$ cat config.mk
export PLATFORM = asap7
export DESIGN_NAME = fetch_basic
export DESIGN_NICKNAME = d
export VERILOG_FILES = /design/src/rtl/fetch_basic.sv
export SDC_FILE = /design/constraint.sdc
export NUM_CORES = 1
export LEC_CHECK = 0
export BUFFER_PORTS_ARGS = -buffer_cell BUFx2_ASAP7_75t_R
export CAP_MARGIN = 10
export CORE_ASPECT_RATIO = 0.9
export CORE_MARGIN = 1.2
export CORE_UTILIZATION = 50
export CORNER = WC
export DETAILED_ROUTE_END_ITERATION = 10
export PLACE_DENSITY = 0.74
export SLEW_MARGIN = 20
export SYNTH_ARGS = -nofsm -noshare
export SYNTH_HDL_FRONTEND = slang
export SYNTH_SLANG_ARGS = --single-unit
$ cat constraint.sdc
# times in ps, capacitances in fF
create_clock -name clk -period 620 [get_ports clk]
set_clock_uncertainty 10 [all_clocks]
set_input_delay 62 -clock clk [delete_from_list [all_inputs] [get_ports clk]]
set_output_delay 62 -clock clk [all_outputs]
set_load 1 [all_outputs]
$ cat src/rtl/fetch_basic.sv
// In-order, single-issue fetch stage. Issues sequential instruction-memory
// requests, holds responses in a small circular buffer and presents them to
// decode in order. A squash from X redirects fetch; responses still owed for
// squashed requests are counted in drop_cnt and discarded when they arrive.
module fetch_basic #(
   parameter int                     p_addr_bits = 32,
   parameter int                     p_inst_bits = 32,
   parameter int                     p_depth     = 2,
   parameter logic [p_addr_bits-1:0] p_reset_pc  = 'h200
) (
   input  logic                   clk,
   input  logic                   rst,
   output logic                   mem_req_val,
   input  logic                   mem_req_rdy,
   output logic [p_addr_bits-1:0] mem_req_addr,
   input  logic                   mem_resp_val,
   output logic                   mem_resp_rdy,
   input  logic [p_inst_bits-1:0] mem_resp_data,
   output logic                   d_val,
   input  logic                   d_rdy,
   output logic [p_inst_bits-1:0] d_inst,
   output logic [p_addr_bits-1:0] d_pc,
   input  logic                   squash,
   input  logic [p_addr_bits-1:0] branch_target
);

   localparam int p_ptr_bits = (p_depth > 1) ? $clog2(p_depth) : 1;
   localparam int p_cnt_bits = p_ptr_bits + 1;
   localparam logic [p_cnt_bits:0] c_depth = (p_cnt_bits + 1)'(p_depth);

   logic [p_addr_bits-1:0] fetch_pc;
   logic [p_addr_bits-1:0] slot_pc   [p_depth];
   logic [p_inst_bits-1:0] slot_inst [p_depth];
   logic [p_depth-1:0]     slot_done;
   logic [p_ptr_bits-1:0]  alloc_ptr;
   logic [p_ptr_bits-1:0]  resp_ptr;
   logic [p_ptr_bits-1:0]  head_ptr;
   logic [p_cnt_bits-1:0]  count;     // allocated slots
   logic [p_cnt_bits-1:0]  pend_cnt;  // allocated slots still waiting for data
   logic [p_cnt_bits-1:0]  drop_cnt;  // stale responses still owed by memory
   logic                   rst_q;

   logic [p_cnt_bits:0]    occ;
   logic                   req_xfer;
   logic                   resp_keep;
   logic                   resp_drop;
   logic                   d_xfer;

   // Request/decode handshakes and slot-occupancy bookkeeping.
   always_comb begin
      occ          = {1'b0, count} + {1'b0, drop_cnt};
      // rst_q keeps requests off for the first cycle after reset is released
      mem_req_val  = !rst && !rst_q && !squash && (occ < c_depth);
      mem_req_addr = fetch_pc;
      mem_resp_rdy = 1'b1;
      d_val        = !rst && !squash && (count != '0) && slot_done[head_ptr];
      d_inst       = slot_inst[head_ptr];
      d_pc         = slot_pc[head_ptr];
      req_xfer     = mem_req_val && mem_req_rdy;
      resp_drop    = !rst && !squash && mem_resp_val && (drop_cnt != '0);
      resp_keep    = !rst && !squash && mem_resp_val && (drop_cnt == '0);
      d_xfer       = d_val && d_rdy;
   end

   // Delayed reset used to hold off the first request.
   always_ff @(posedge clk) begin
      rst_q <= rst;
   end

   // Control state: pc, pointers, counters, done flags; squash overrides all.
   always_ff @(posedge clk) begin
      if (rst) begin
         fetch_pc  <= p_reset_pc;
         alloc_ptr <= '0;
         resp_ptr  <= '0;
         head_ptr  <= '0;
         count     <= '0;
         pend_cnt  <= '0;
         drop_cnt  <= '0;
         slot_done <= '0;
      end else if (squash) begin
         fetch_pc  <= branch_target;
         alloc_ptr <= '0;
         resp_ptr  <= '0;
         head_ptr  <= '0;
         count     <= '0;
         pend_cnt  <= '0;
         slot_done <= '0;
         // everything not yet returned becomes stale; a response landing
         // right now settles one of those debts
         drop_cnt  <= drop_cnt + pend_cnt - p_cnt_bits'(mem_resp_val);
      end else begin
         if (d_xfer) begin
            slot_done[head_ptr] <= 1'b0;
            head_ptr            <= head_ptr + 1'b1;
         end
         if (req_xfer) begin
            slot_done[alloc_ptr] <= 1'b0;
            alloc_ptr            <= alloc_ptr + 1'b1;
            fetch_pc             <= fetch_pc + p_addr_bits'(4);
         end
         if (resp_keep) begin
            slot_done[resp_ptr] <= 1'b1;
            resp_ptr            <= resp_ptr + 1'b1;
         end
         if (resp_drop) begin
            drop_cnt <= drop_cnt - 1'b1;
         end
         count    <= count + p_cnt_bits'(req_xfer) - p_cnt_bits'(d_xfer);
         pend_cnt <= pend_cnt + p_cnt_bits'(req_xfer) - p_cnt_bits'(resp_keep);
      end
   end

   // Slot payload: pc written at allocation, instruction at response.
   always_ff @(posedge clk) begin
      if (req_xfer) begin
         slot_pc[alloc_ptr] <= fetch_pc;
      end
      if (resp_keep) begin
         slot_inst[resp_ptr] <= mem_resp_data;
      end
   end

   // A response must always correspond to an owed or allocated request.
   assert property (@(posedge clk) disable iff (rst)
                    mem_resp_val |-> ((drop_cnt != '0) || (pend_cnt != '0)))
      else $error("fetch_basic: unexpected memory response");

endmodule

==> Word level (Yosys, flattened, before mapping) <==
Memory sizes are Yosys's and may differ from the RTL's. A register that Yosys moved wholly into a read port is not among the register bits.
Cells that the tools add are included.
W data, S select, Z words.
{ "word_totals": {"ramBits": 128, "mem_count": 2, "regBits": 44, "output_inout_bits": 99} }
{ "mem_list": {"columns": ["memory", "words", "width", "read_ports", "rd_ports_with_merged_regs", "wr", "line", "rtl"], "rows": [
  ["slot_inst", 2, 32, 1, 1, 1, "33", "logic [p_inst_bits-1:0] slot_inst [p_depth];"],
  ["slot_pc", 2, 32, 1, 1, 1, "32", "logic [p_addr_bits-1:0] slot_pc [p_depth];"]
]} }
{ "op_classes": {"addsub": 12, "n_lt_le_gt_ge": 7, "bitwise_logic": 5, "n_reduce_logical": 23, "mux": 27} }
{ "op_table": {"columns": ["op", "n"], "rows": [
  ["$mux W32", 2],
  ["$add A32 B3 Y32 const B", 1],
  ["$mux W2", 9],
  ["$logic_and A1 B1 Y1", 14],
  ["$mux W1", 13],
  ["$reduce_bool A2 Y1", 4],
  ["$lt A1 B2 Y1 const B", 3],
  ["$sub A2 B1 Y2", 3],
  ["$add A2 B1 Y2", 2],
  ["$and A2 B2 Y2", 2],
  ["$not A2 Y2", 2],
  ["$add A1 B1 Y1 const B", 3],
  ["$add A2 B2 Y3", 1],
  ["$demux W1 S1", 3],
  ["$ge A1 B1 Y1 const B", 3],
  ["$logic_not A1 Y1", 3],
  ["$lt A3 B2 Y1 const B", 1],
  ["$add A2 B2 Y2", 1],
  ["$logic_not A2 Y1", 1],
  ["$or A2 B2 Y2", 1],
  ["$reduce_or A2 Y1", 1],
  ["$sub A2 B1 Y2 const B", 1]
]} }

==> Depth between registers and ports, before layout <==
Gate-level depths: netlist of run 1.
{ "depth": {"ltp_word": 15, "depth_mapped": 8, "mapped_depth_nobuf": 5} }

==> Least setup slack after synthesis of run 1 <==
Ideal clock, no wire load.
{ "synth_timing": {"path_kind": "reg2reg", "from": "register fetch_pc[6], in the netlist mem_req_addr[6]", "to": "register fetch_pc[20], in the netlist mem_req_addr[20]", "t_arrival_ps": 426.5, "path_slack_ps": 156.0, "path_stages_with_launch": 8, "cell_sequence": "DFFHQNx1 OR4x1 OR4x1 BUFx2 NOR2x1 AO21x1 AO32x1 BUFx2"} }
{ "synth_between": {"elab_chain_cells": 3} }
{ "synth_lines": {"columns": ["element", "line", "rtl"], "rows": [
  ["start: declaration", "31", "logic [p_addr_bits-1:0] fetch_pc;"],
  ["start signal: assignment", "73", "fetch_pc <= p_reset_pc;"],
  ["start signal: assignment", "82", "fetch_pc <= branch_target;"],
  ["start signal: assignment", "100", "fetch_pc <= fetch_pc + p_addr_bits'(4);"],
  ["$add A32 B3 Y32", "100", null],
  ["$mux W32", "97", "if (req_xfer) begin"],
  ["$mux W32", "81", "end else if (squash) begin"]
]} }
Every way passes these cells. The select of a mux whose other input is x is not followed.
A chain may end at the register's enable or synchronous reset.

==> results of run 1 <==
==> area by class of cell <==
cell class	count	area (µm²)	area share, %
Multi-Input combinational cell	606	58.9	40.4
Tap cell	106	3.09	2.12
Clock buffer	18	3.57	2.45
Timing Repair Buffer	293	21.7	14.9
Inverter	109	4.78	3.28
Sequential cell	173	50.5	34.6
Tie cell	1	0.0437	0.0300
Clock inverter	14	3.31	2.27
==> final timing paths <==
| check | slack (ps) | start | endpoint |
|---|---|---|---|
| setup / recovery | 56 | register | d_pc[21] |
| hold / removal | 5 | mem_resp_data[7] | slot_inst[0][7]$_DFFE_PP_ |
| setup reg to reg | 106 | drop_cnt[1]$_SDFFE_PP0P_ | count[0]$_SDFF_PP0_ |
| hold reg to reg | 88 | slot_inst[1][23]$_DFFE_PP_ | slot_inst[1][23]$_DFFE_PP_ |
==> what timing repair did <==
item,4_1_cts,5_1_grt
hold buffers,102,3
endpoints found under the hold margin,95,3
setup buffers,0,0
==> power by group through the flow <==
stage | combinational (mW) | sequential (mW) | clock [mW]
6_report | 0.196 | 0.356 | 0.231
5_1_grt | 0.207 | 0.359 | 0.240
4_1_cts | 0.197 | 0.356 | 0.233
3_5_place_dp | 0.188 | 0.365 | 0
3_3_place_gp | 0.187 | 0.365 | 0
2_1_floorplan | 0.140 | 0.362 | 0
==> kinds of logic after synthesis <==
kind of cell              after synthesis  synth area share [%]
xor gates and xnor gates               12                  1.61
other                                   1                0.0364
DFF                                   173                  42.0
buffers and inverters                 189                  8.96
AOI/OAI and AO/OA                     278                  23.8
and+or+nand+nor                       316                  23.6
==> layer usage <==
metal	global-route usage [%]	up-vias	share of wire, %
M3	17.6	563	45
M6	0	0	0
M2	23.6	4733	40
M7	0	-	0
M4	2.76	123	10
M5	3.35	0	4.3
M1	-	3657	-
==> state kept, by name, indices dropped and copies added (netlist names), named ones only <==
signal	flops
head_ptr	1
count	2
rst_q	1
mem_req_addr	32
pend_cnt	2
slot_inst	64
alloc_ptr	1
resp_ptr	1
slot_pc	64
slot_done	2
drop_cnt	2
==> stage by stage <==
stage / util, % / hold slack (ps) / instances
after global routing: 62.7 / 0.220 / 1320
after global placement: 56.5 / 84.4 / 1183
after floorplan: - / 36.0 / 969
after CTS: 62.6 / 0.431 / 1317
final: 62.7 / 5.26 / 1320
after detailed placement: 56.5 / 85.9 / 1183
==> placed cells by master, fill, tap and decap left out, types with 4 or more instances in the layout <==
master,count
INVx1,108
OA21x2,150
AOI21x1,5
AO32x1,17
OR3x1,49
AO21x1,72
NAND2x1,114
BUFx2,285
DFFHQNx1,171
BUFx10,17
XNOR2x2,10
NOR2x1,55
OR4x1,14
OA211x2,10
AND2x2,46
AND3x1,17
OR2x2,8
CKINVDCx8,6
OR5x1,4
AO22x1,15
==> tightest hold or removal path, cell delays in order <==
cell     delay, ps
BUFx2           23
BUFx2           29
INVx1           14
NAND2x1         12
OA21x2          23
==> cells in the mapped netlist, types with 3 or more instances <==
| cell | n |
|---|---|
| OA211x2 | 10 |
| OR3x1 | 49 |
| AO32x1 | 17 |
| AO22x1 | 15 |
| OA21x2 | 150 |
| NOR3x1 | 3 |
| BUFx2 | 75 |
| BUFx3 | 3 |
| AOI21x1 | 5 |
| DFFHQNx1 | 173 |
| OR4x1 | 14 |
| AND4x1 | 3 |
| AO21x1 | 72 |
| OAI21x1 | 3 |
| INVx1 | 109 |
| AND2x2 | 46 |
| OR5x1 | 4 |
| NOR2x1 | 55 |
| OR2x2 | 8 |
| AO221x1 | 3 |
| NAND2x1 | 114 |
| XNOR2x2 | 10 |
| AND3x1 | 17 |
==> flow_summary.ini, run 1 <==
[place]
dp_slack_ps = 76.3
port_buffers = 167
postPlaceCellArea_um2 = 131
dp_hpwl_um = 1770
gp_congestion = 0.552

[global_route]
grtUsageTotal_pct = 9.62
grt_pass1_vias = 8264
grt_overflow = 0
grt_pass1_wl_um = 4060
grt_start_max_net_pins = 59

[critical_path]
cpPeakStageDelay_ps = 154
slowest_stage = DFFHQNx3
cp_cell_sequence = BUFx3 -> NAND2x1 -> OA21x2 -> BUFx2
worstRegToRegCells = 6
worst-path-buf-inv = 2
endpoint_kind = output pin
cp.arrival_ps = 492
cp-start-kind = register
critPathKind = register to output pin
critPathRequiredTime_ps = 548
critPathTopFamily = flip-flops
cp_max_fo = 30
worst-path-stages = 4

[timing]
fin_crit_sh_pct = 90.9
slew-limit-headroom_pct = 30.3
rsz0062_at_grt = no
slew_viol_final = 0
setup_tns_ps = 0
setup_ws_ps = 56.5
tightest_slew_ps = 223
setup_viol = 0
post-route-min-period_ps = 564
fmax_mhz = 1770
final_hold_viol_count = 0

[clock_tree]
root_buffer = BUFx4
insertion_delay_ps = 127
cts_num_sinks = 173
cts_tree = done
numCtsBuffers = 17
clockBufferDepth = 2
cts_resized = 0
cts_max_level = 4
cts.clk_slew.worst_paths_ps = 28

[power_and_ir_drop]
p_leak_nw = 1780
p_comb_share_pct = 25.0
p_total_mw = 0.783
p_clk_share_pct = 29.5
power_density_mw_per_mm2 = 5370
power.internal_mw = 0.560
irDropWorstVdd_mv = 2.83
switching_share_pct = 28.2
p_sw_mw = 0.221
power.share.sequential_pct = 45.5

[synth]
netlist_area_um2 = 120
ys_ff_latch = 173
synthTopCellsByArea = DFFHQNx1, OA21x2, NAND2x1
synth_top_area_share_pct = 42.0
yosysTopAreaCell = DFFHQNx1
yosysSeqAreaShare_pct = 42.0
ys_warn_count = 1
syn_area_per_cell_um2 = 0.124
synth_cell_types = 34
dominantRegCellSynth = DFFHQNx1
synthCells = 969
syn_nets = 1039
postSynth.asyncResetShare_pct = 0

[run_status]
status = finished, final reports clean

[routing]
drc_errors = 0
wl_m3_um = 1170
drt-m2-wl_um = 1020
first_pass_iters = 4
ant_nets = 0
drt_iter0_markers = 184
viasPerCell = 6.88
wirelength_um = 2570
wl_m4_um = 264
wl_per_cell_um = 1.95
route.vias.total = 9076

[cells_and_area]
fill_cells = 1201
nets = 1271
area_growth_pct = 21.4
diodes = 0
fin_area_um2 = 146
drive_gt1_share_pct = 45.7

[floorplan]
start_util_pct = 51.6
coreArea_um2 = 233
die_y_um = 17.1
rows = 53
ios = 169
dieArea_um2 = 320
die_x_um = 18.7

[min_path]
hold_path.class = input port to register
holdPathStages = 5

[flow_run]
cap_violations = 0
(Power assumes the default switching activity.)
==> run 2, diff against run 1 <==
Settings changed: CORE_ASPECT_RATIO 0.9 to 1.75.
==> run 2 against run 1 <==
Hold slack improved by 4.0 ps. Non-clock buffer count increased by 4. Sequential share of layout area about the same. Critical path depth unchanged. Via count increased by 1.4%. Flip-flop and latch count unchanged. Setup slack got worse by 15 ps. Combinational power about the same. Die area increased by 0.87%.
==> flow_summary.ini, run 2 (synthesis results as in run 1) <==
[cells_and_area]
fill_cells = 1343
fin_area_um2 = 146
diodes = 0
final_common_cell = BUFx2
nets = 1275
drive_gt1_share_pct = 45.9
final_cell_mix = BUFx2, DFFHQNx1, OA21x2, NAND2x1, INVx1
area_growth_pct = 21.4

[clock_tree]
cts_tree = done
numCtsBuffers = 17
cts.clk_slew.worst_paths_ps = 26
insertion_delay_ps = 127
clockBufferDepth = 2
cts_max_level = 4
cts_num_sinks = 173
cts_setup_buffers = 0
root_buffer = BUFx4

[routing]
drt-m2-wl_um = 926
first_pass_iters = 4
viasPerCell = 6.73
wl_m3_um = 1440
drc_errors = 0
wl_m4_um = 263
wirelength_um = 2720
drt_iter0_markers = 183
route.vias.total = 9200
wl_per_cell_um = 1.99
ant_nets = 0

[critical_path]
cpPeakStageDelay_ps = 153
worst-path-buf-inv = 2
critPathKind = register to output pin
slowest_stage = DFFHQNx3
cp_max_fo = 56
cp_cell_sequence = BUFx6f -> NAND2x1 -> OA21x2 -> BUFx2
endpoint_kind = output pin
cp-start-kind = register
critPathRequiredTime_ps = 548
cp.arrival_ps = 506
r2r-start = mem_req_addr[6]$_SDFFE_PP0P_
critPathTopFamily = flip-flops

[global_route]
grt_overflow = 0
grt_pass1_wl_um = 4250
grt_start_max_net_pins = 66
grtUsageTotal_pct = 10.2
grt_pass1_vias = 8488

[place]
dp_hpwl_um = 1910
postPlaceCellArea_um2 = 132
gp_congestion = 0.545
port_buffers = 167

[power_and_ir_drop]
p_leak_nw = 1780
power_density_mw_per_mm2 = 5330
p_total_mw = 0.777
irDropWorstVdd_mv = 1.76

[min_path]
hold_path.class = input port to register
hp-start = squash

[floorplan]
start_util_pct = 50.9
dieArea_um2 = 323
die_x_um = 14.1
die_y_um = 22.9
ios = 169
coreArea_um2 = 236
rows = 75

[timing]
slew_viol_final = 0
setup_tns_ps = 0
setup_viol = 0
slew-limit-headroom_pct = 32.1
final_hold_viol_count = 0
fin_crit_sh_pct = 93.3
post-route-min-period_ps = 578
rsz0062_at_grt = no
fmax_mhz = 1730
tightest_slew_ps = 217

[run_status]
status = finished, final reports clean

[flow_run]
cap_violations = 0
## run 2: what timing repair did
action,4_1_cts,5_1_grt
gates resized for setup,0,1
hold buffers,103,8
hold endpoints to repair,97,8
setup endpoints to repair,0,1
## run 2: layer usage
layer	vias to the layer above	track usage [%]	share of wire, %
M3	502	22.5	53
M2	4942	20.3	34
M1	3665	-	-
M7	-	0	0
M6	0	0	0
M4	91	3.44	9.7
M5	0	3.37	3.5
## run 2: stage by stage
step	utilization, %	hold slack [ps]	worst slack (ps)	cells
global placement	56.1	86.7	126	1225
finish	61.7	9.27	41.5	1368
CTS	61.5	1.16	35.9	1360
detailed placement	56.1	87.3	120	1225
global route	61.7	0.102	28.7	1368
floorplan	-	36.0	156	969
## run 2: worst register-to-register path: cells and delay by family, from the launching register on
family / cells / stage delay [ps]
AOI/OAI and AO/OA: 1 / 49
xor gates and xnor gates: 1 / 39
buffers and inverters: 1 / 31
DFF: 1 / 103
and+or+nand+nor: 3 / 277
## run 2: path summary, 6_finish.rpt
kind | slack (ps) | end | depth (start not counted)
worst max-delay path | 42 | d_pc[18] | 4
worst min-delay path | 9 | resp_ptr$_SDFFE_PP0P_ | 3
worst max register to register | 106 | mem_req_addr[21]$_SDFFE_PP0P_ | 6
worst min register to register | 87 | slot_inst[1][28]$_DFFE_PP_ | 2
## run 2: cell type report
| type | instances | area, µm² | area share (%) |
|---|---|---|---|
| clock buffers | 26 | 4.77 | 3.27 |
| clock inverters | 6 | 0.510 | 0.350 |
| repair buffers | 297 | 22.0 | 15.1 |
| multi-input cells | 606 | 58.9 | 40.4 |
| tie cells | 1 | 0.0437 | 0.0300 |
| well taps | 150 | 4.37 | 3.00 |
| inverters | 109 | 4.78 | 3.28 |
| flip-flops and latches | 173 | 50.5 | 34.6 |
## run 2: power breakdown
| part | switching, mW | internal, mW |
|---|---|---|
| sequential | 0.0297 | 0.326 |
| clock | 0.0970 | 0.125 |
| combinational | 0.0730 | 0.124 |
| total | 0.200 | 0.575 |
==> run 3, diff against run 2 <==
Settings changed: CORE_ASPECT_RATIO 1.75 to 0.5, TNS_END_PERCENT set to 1.
Clock period 620 ps to 630 ps, I/O delays scaled along.
==> run 3 against run 2 <==
Via count fell by 1.4%. Count of clock-buffer cells in the layout rose by 4. Wire length fell by 5.4%.
==> flow_summary.ini, run 3 (synthesis results as in run 1) <==
[timing]
fmax_mhz = 1750
post-route-min-period_ps = 572
final_hold_viol_count = 0
setup_viol = 0
slew-limit-headroom_pct = 28.0
fin_crit_sh_pct = 90.8
tightest_slew_ps = 230
slew_viol_final = 0
rsz0062_at_grt = no
hold_slack_ps = 1.52
setup_tns_ps = 0

[place]
postPlaceCellArea_um2 = 130
gp_congestion = 0.558
dp_hpwl_um = 1780
port_buffers = 167

[floorplan]
start_util_pct = 50.9
die_y_um = 13.4
die_x_um = 24.3
coreArea_um2 = 236
ios = 169
rows = 40
dieArea_um2 = 325

[critical_path]
cp.arrival_ps = 499
cp-start-kind = register
worst-path-buf-inv = 2
cp_cell_sequence = BUFx5 -> NAND2x1 -> OA21x2 -> BUFx2
slowest_stage = DFFHQNx3
critPathTopFamily = flip-flops
critPathKind = register to output pin
endpoint_kind = output pin
critPathRequiredTime_ps = 557
cp_max_fo = 32
cpPeakStageDelay_ps = 171

[clock_tree]
numCtsBuffers = 17
cts_tree = done
cts_num_sinks = 173
cts_max_level = 4
cts.clk_slew.worst_paths_ps = 19
clockBufferDepth = 2
cts_resized = 0
insertion_delay_ps = 117
root_buffer = BUFx8

[global_route]
grt_overflow = 0
grtUsageTotal_pct = 9.62
grt_pass1_wl_um = 4110
busiest_layer = M2
use_m4_pct = 2.85
gr-usage-m2_pct = 22.1
grt_pass1_vias = 8398
use_m3_pct = 19.0
grt_start_max_net_pins = 66

[cells_and_area]
final_common_cell = BUFx2
area_growth_pct = 19.4
fill_cells = 1189
regArea_um2 = 50.5
nets = 1241
diodes = 0
drive_gt1_share_pct = 44.3
multi_input_area_um2 = 58.9
fin_area_um2 = 143
final_cell_mix = BUFx2, DFFHQNx1, OA21x2, NAND2x1, INVx1

[min_path]
hold_path.class = input port to register

[power_and_ir_drop]
power_density_mw_per_mm2 = 5810
irDropWorstVdd_mv = 4.26
p_leak_nw = 1800

[routing]
wl_per_cell_um = 2.04
viasPerCell = 7.17
ant_nets = 0
first_pass_iters = 4
route.vias.total = 9069
drt_iter0_markers = 258
wirelength_um = 2580
drc_errors = 0

[flow_run]
cap_violations = 0

[run_status]
status = finished, final reports clean
run 3: worst register-to-register path, delay by kind of cell, from the launching register on:
family	cells	stage delay, ps
and+or+nand+nor	4	356
AOI/OAI and AO/OA	1	56
DFF	1	100
run 3: path summary, 6_finish.rpt:
kind,startpoint,end,slack (ps),cells after the start
max reg2reg,mem_req_addr[6]$_SDFFE_PP0P_,mem_req_addr[31]$_SDFFE_PP0P_,100,5
max,register,d_pc[22],58,4
min,branch_target[19],mem_req_addr[19]$_SDFFE_PP0P_,2,4
min reg2reg,slot_inst[1][5]$_DFFE_PP_,slot_inst[1][5]$_DFFE_PP_,88,2
run 3: layer usage:
metal  share of wire [%]  vias to the layer above  wire (µm)
M6                     0                        0          0
M5                   4.2                        0        107
M7                     0                        -          0
M3                    48                      532       1240
M2                    38                     4801        976
M4                   9.7                      139        250
M1                     -                     3597          -
run 3: area by class of cell:
class	count	share of cell area, %
Clock buffer	30	5.04
Multi-Input combinational cell	606	41.0
Clock inverter	2	0.122
Timing Repair Buffer	263	13.6
Tie cell	1	0.0305
Sequential cell	173	35.2
Inverter	109	3.33
Tap cell	80	1.63
run 3: power by group:
group / total, mW / internal [mW] / switching [mW]
clock: 0.291 / 0.188 / 0.102
sequential: 0.352 / 0.322 / 0.0292
combinational: 0.191 / 0.120 / 0.0697
total: 0.833 / 0.630 / 0.201
run 3: timing repair:
item                       4_1_cts  5_1_grt
setup buffers                    0        0
hold buffers                    73        4
setup endpoints to repair        0        0
hold endpoints to repair        76        4
run 3: metrics by stage:
stage | std cells | utilization (%) | power (mW) | worst slack, ps
3_3_place_gp | 1155 | 55.2 | 0.542 | 118
3_5_place_dp | 1155 | 55.2 | 0.544 | 111
2_1_floorplan | 969 | - | 0.494 | 166
4_1_cts | 1260 | 60.6 | 0.837 | 62.6
5_1_grt | 1264 | 60.7 | 0.857 | 40.1
6_report | 1264 | 60.7 | 0.833 | 57.9
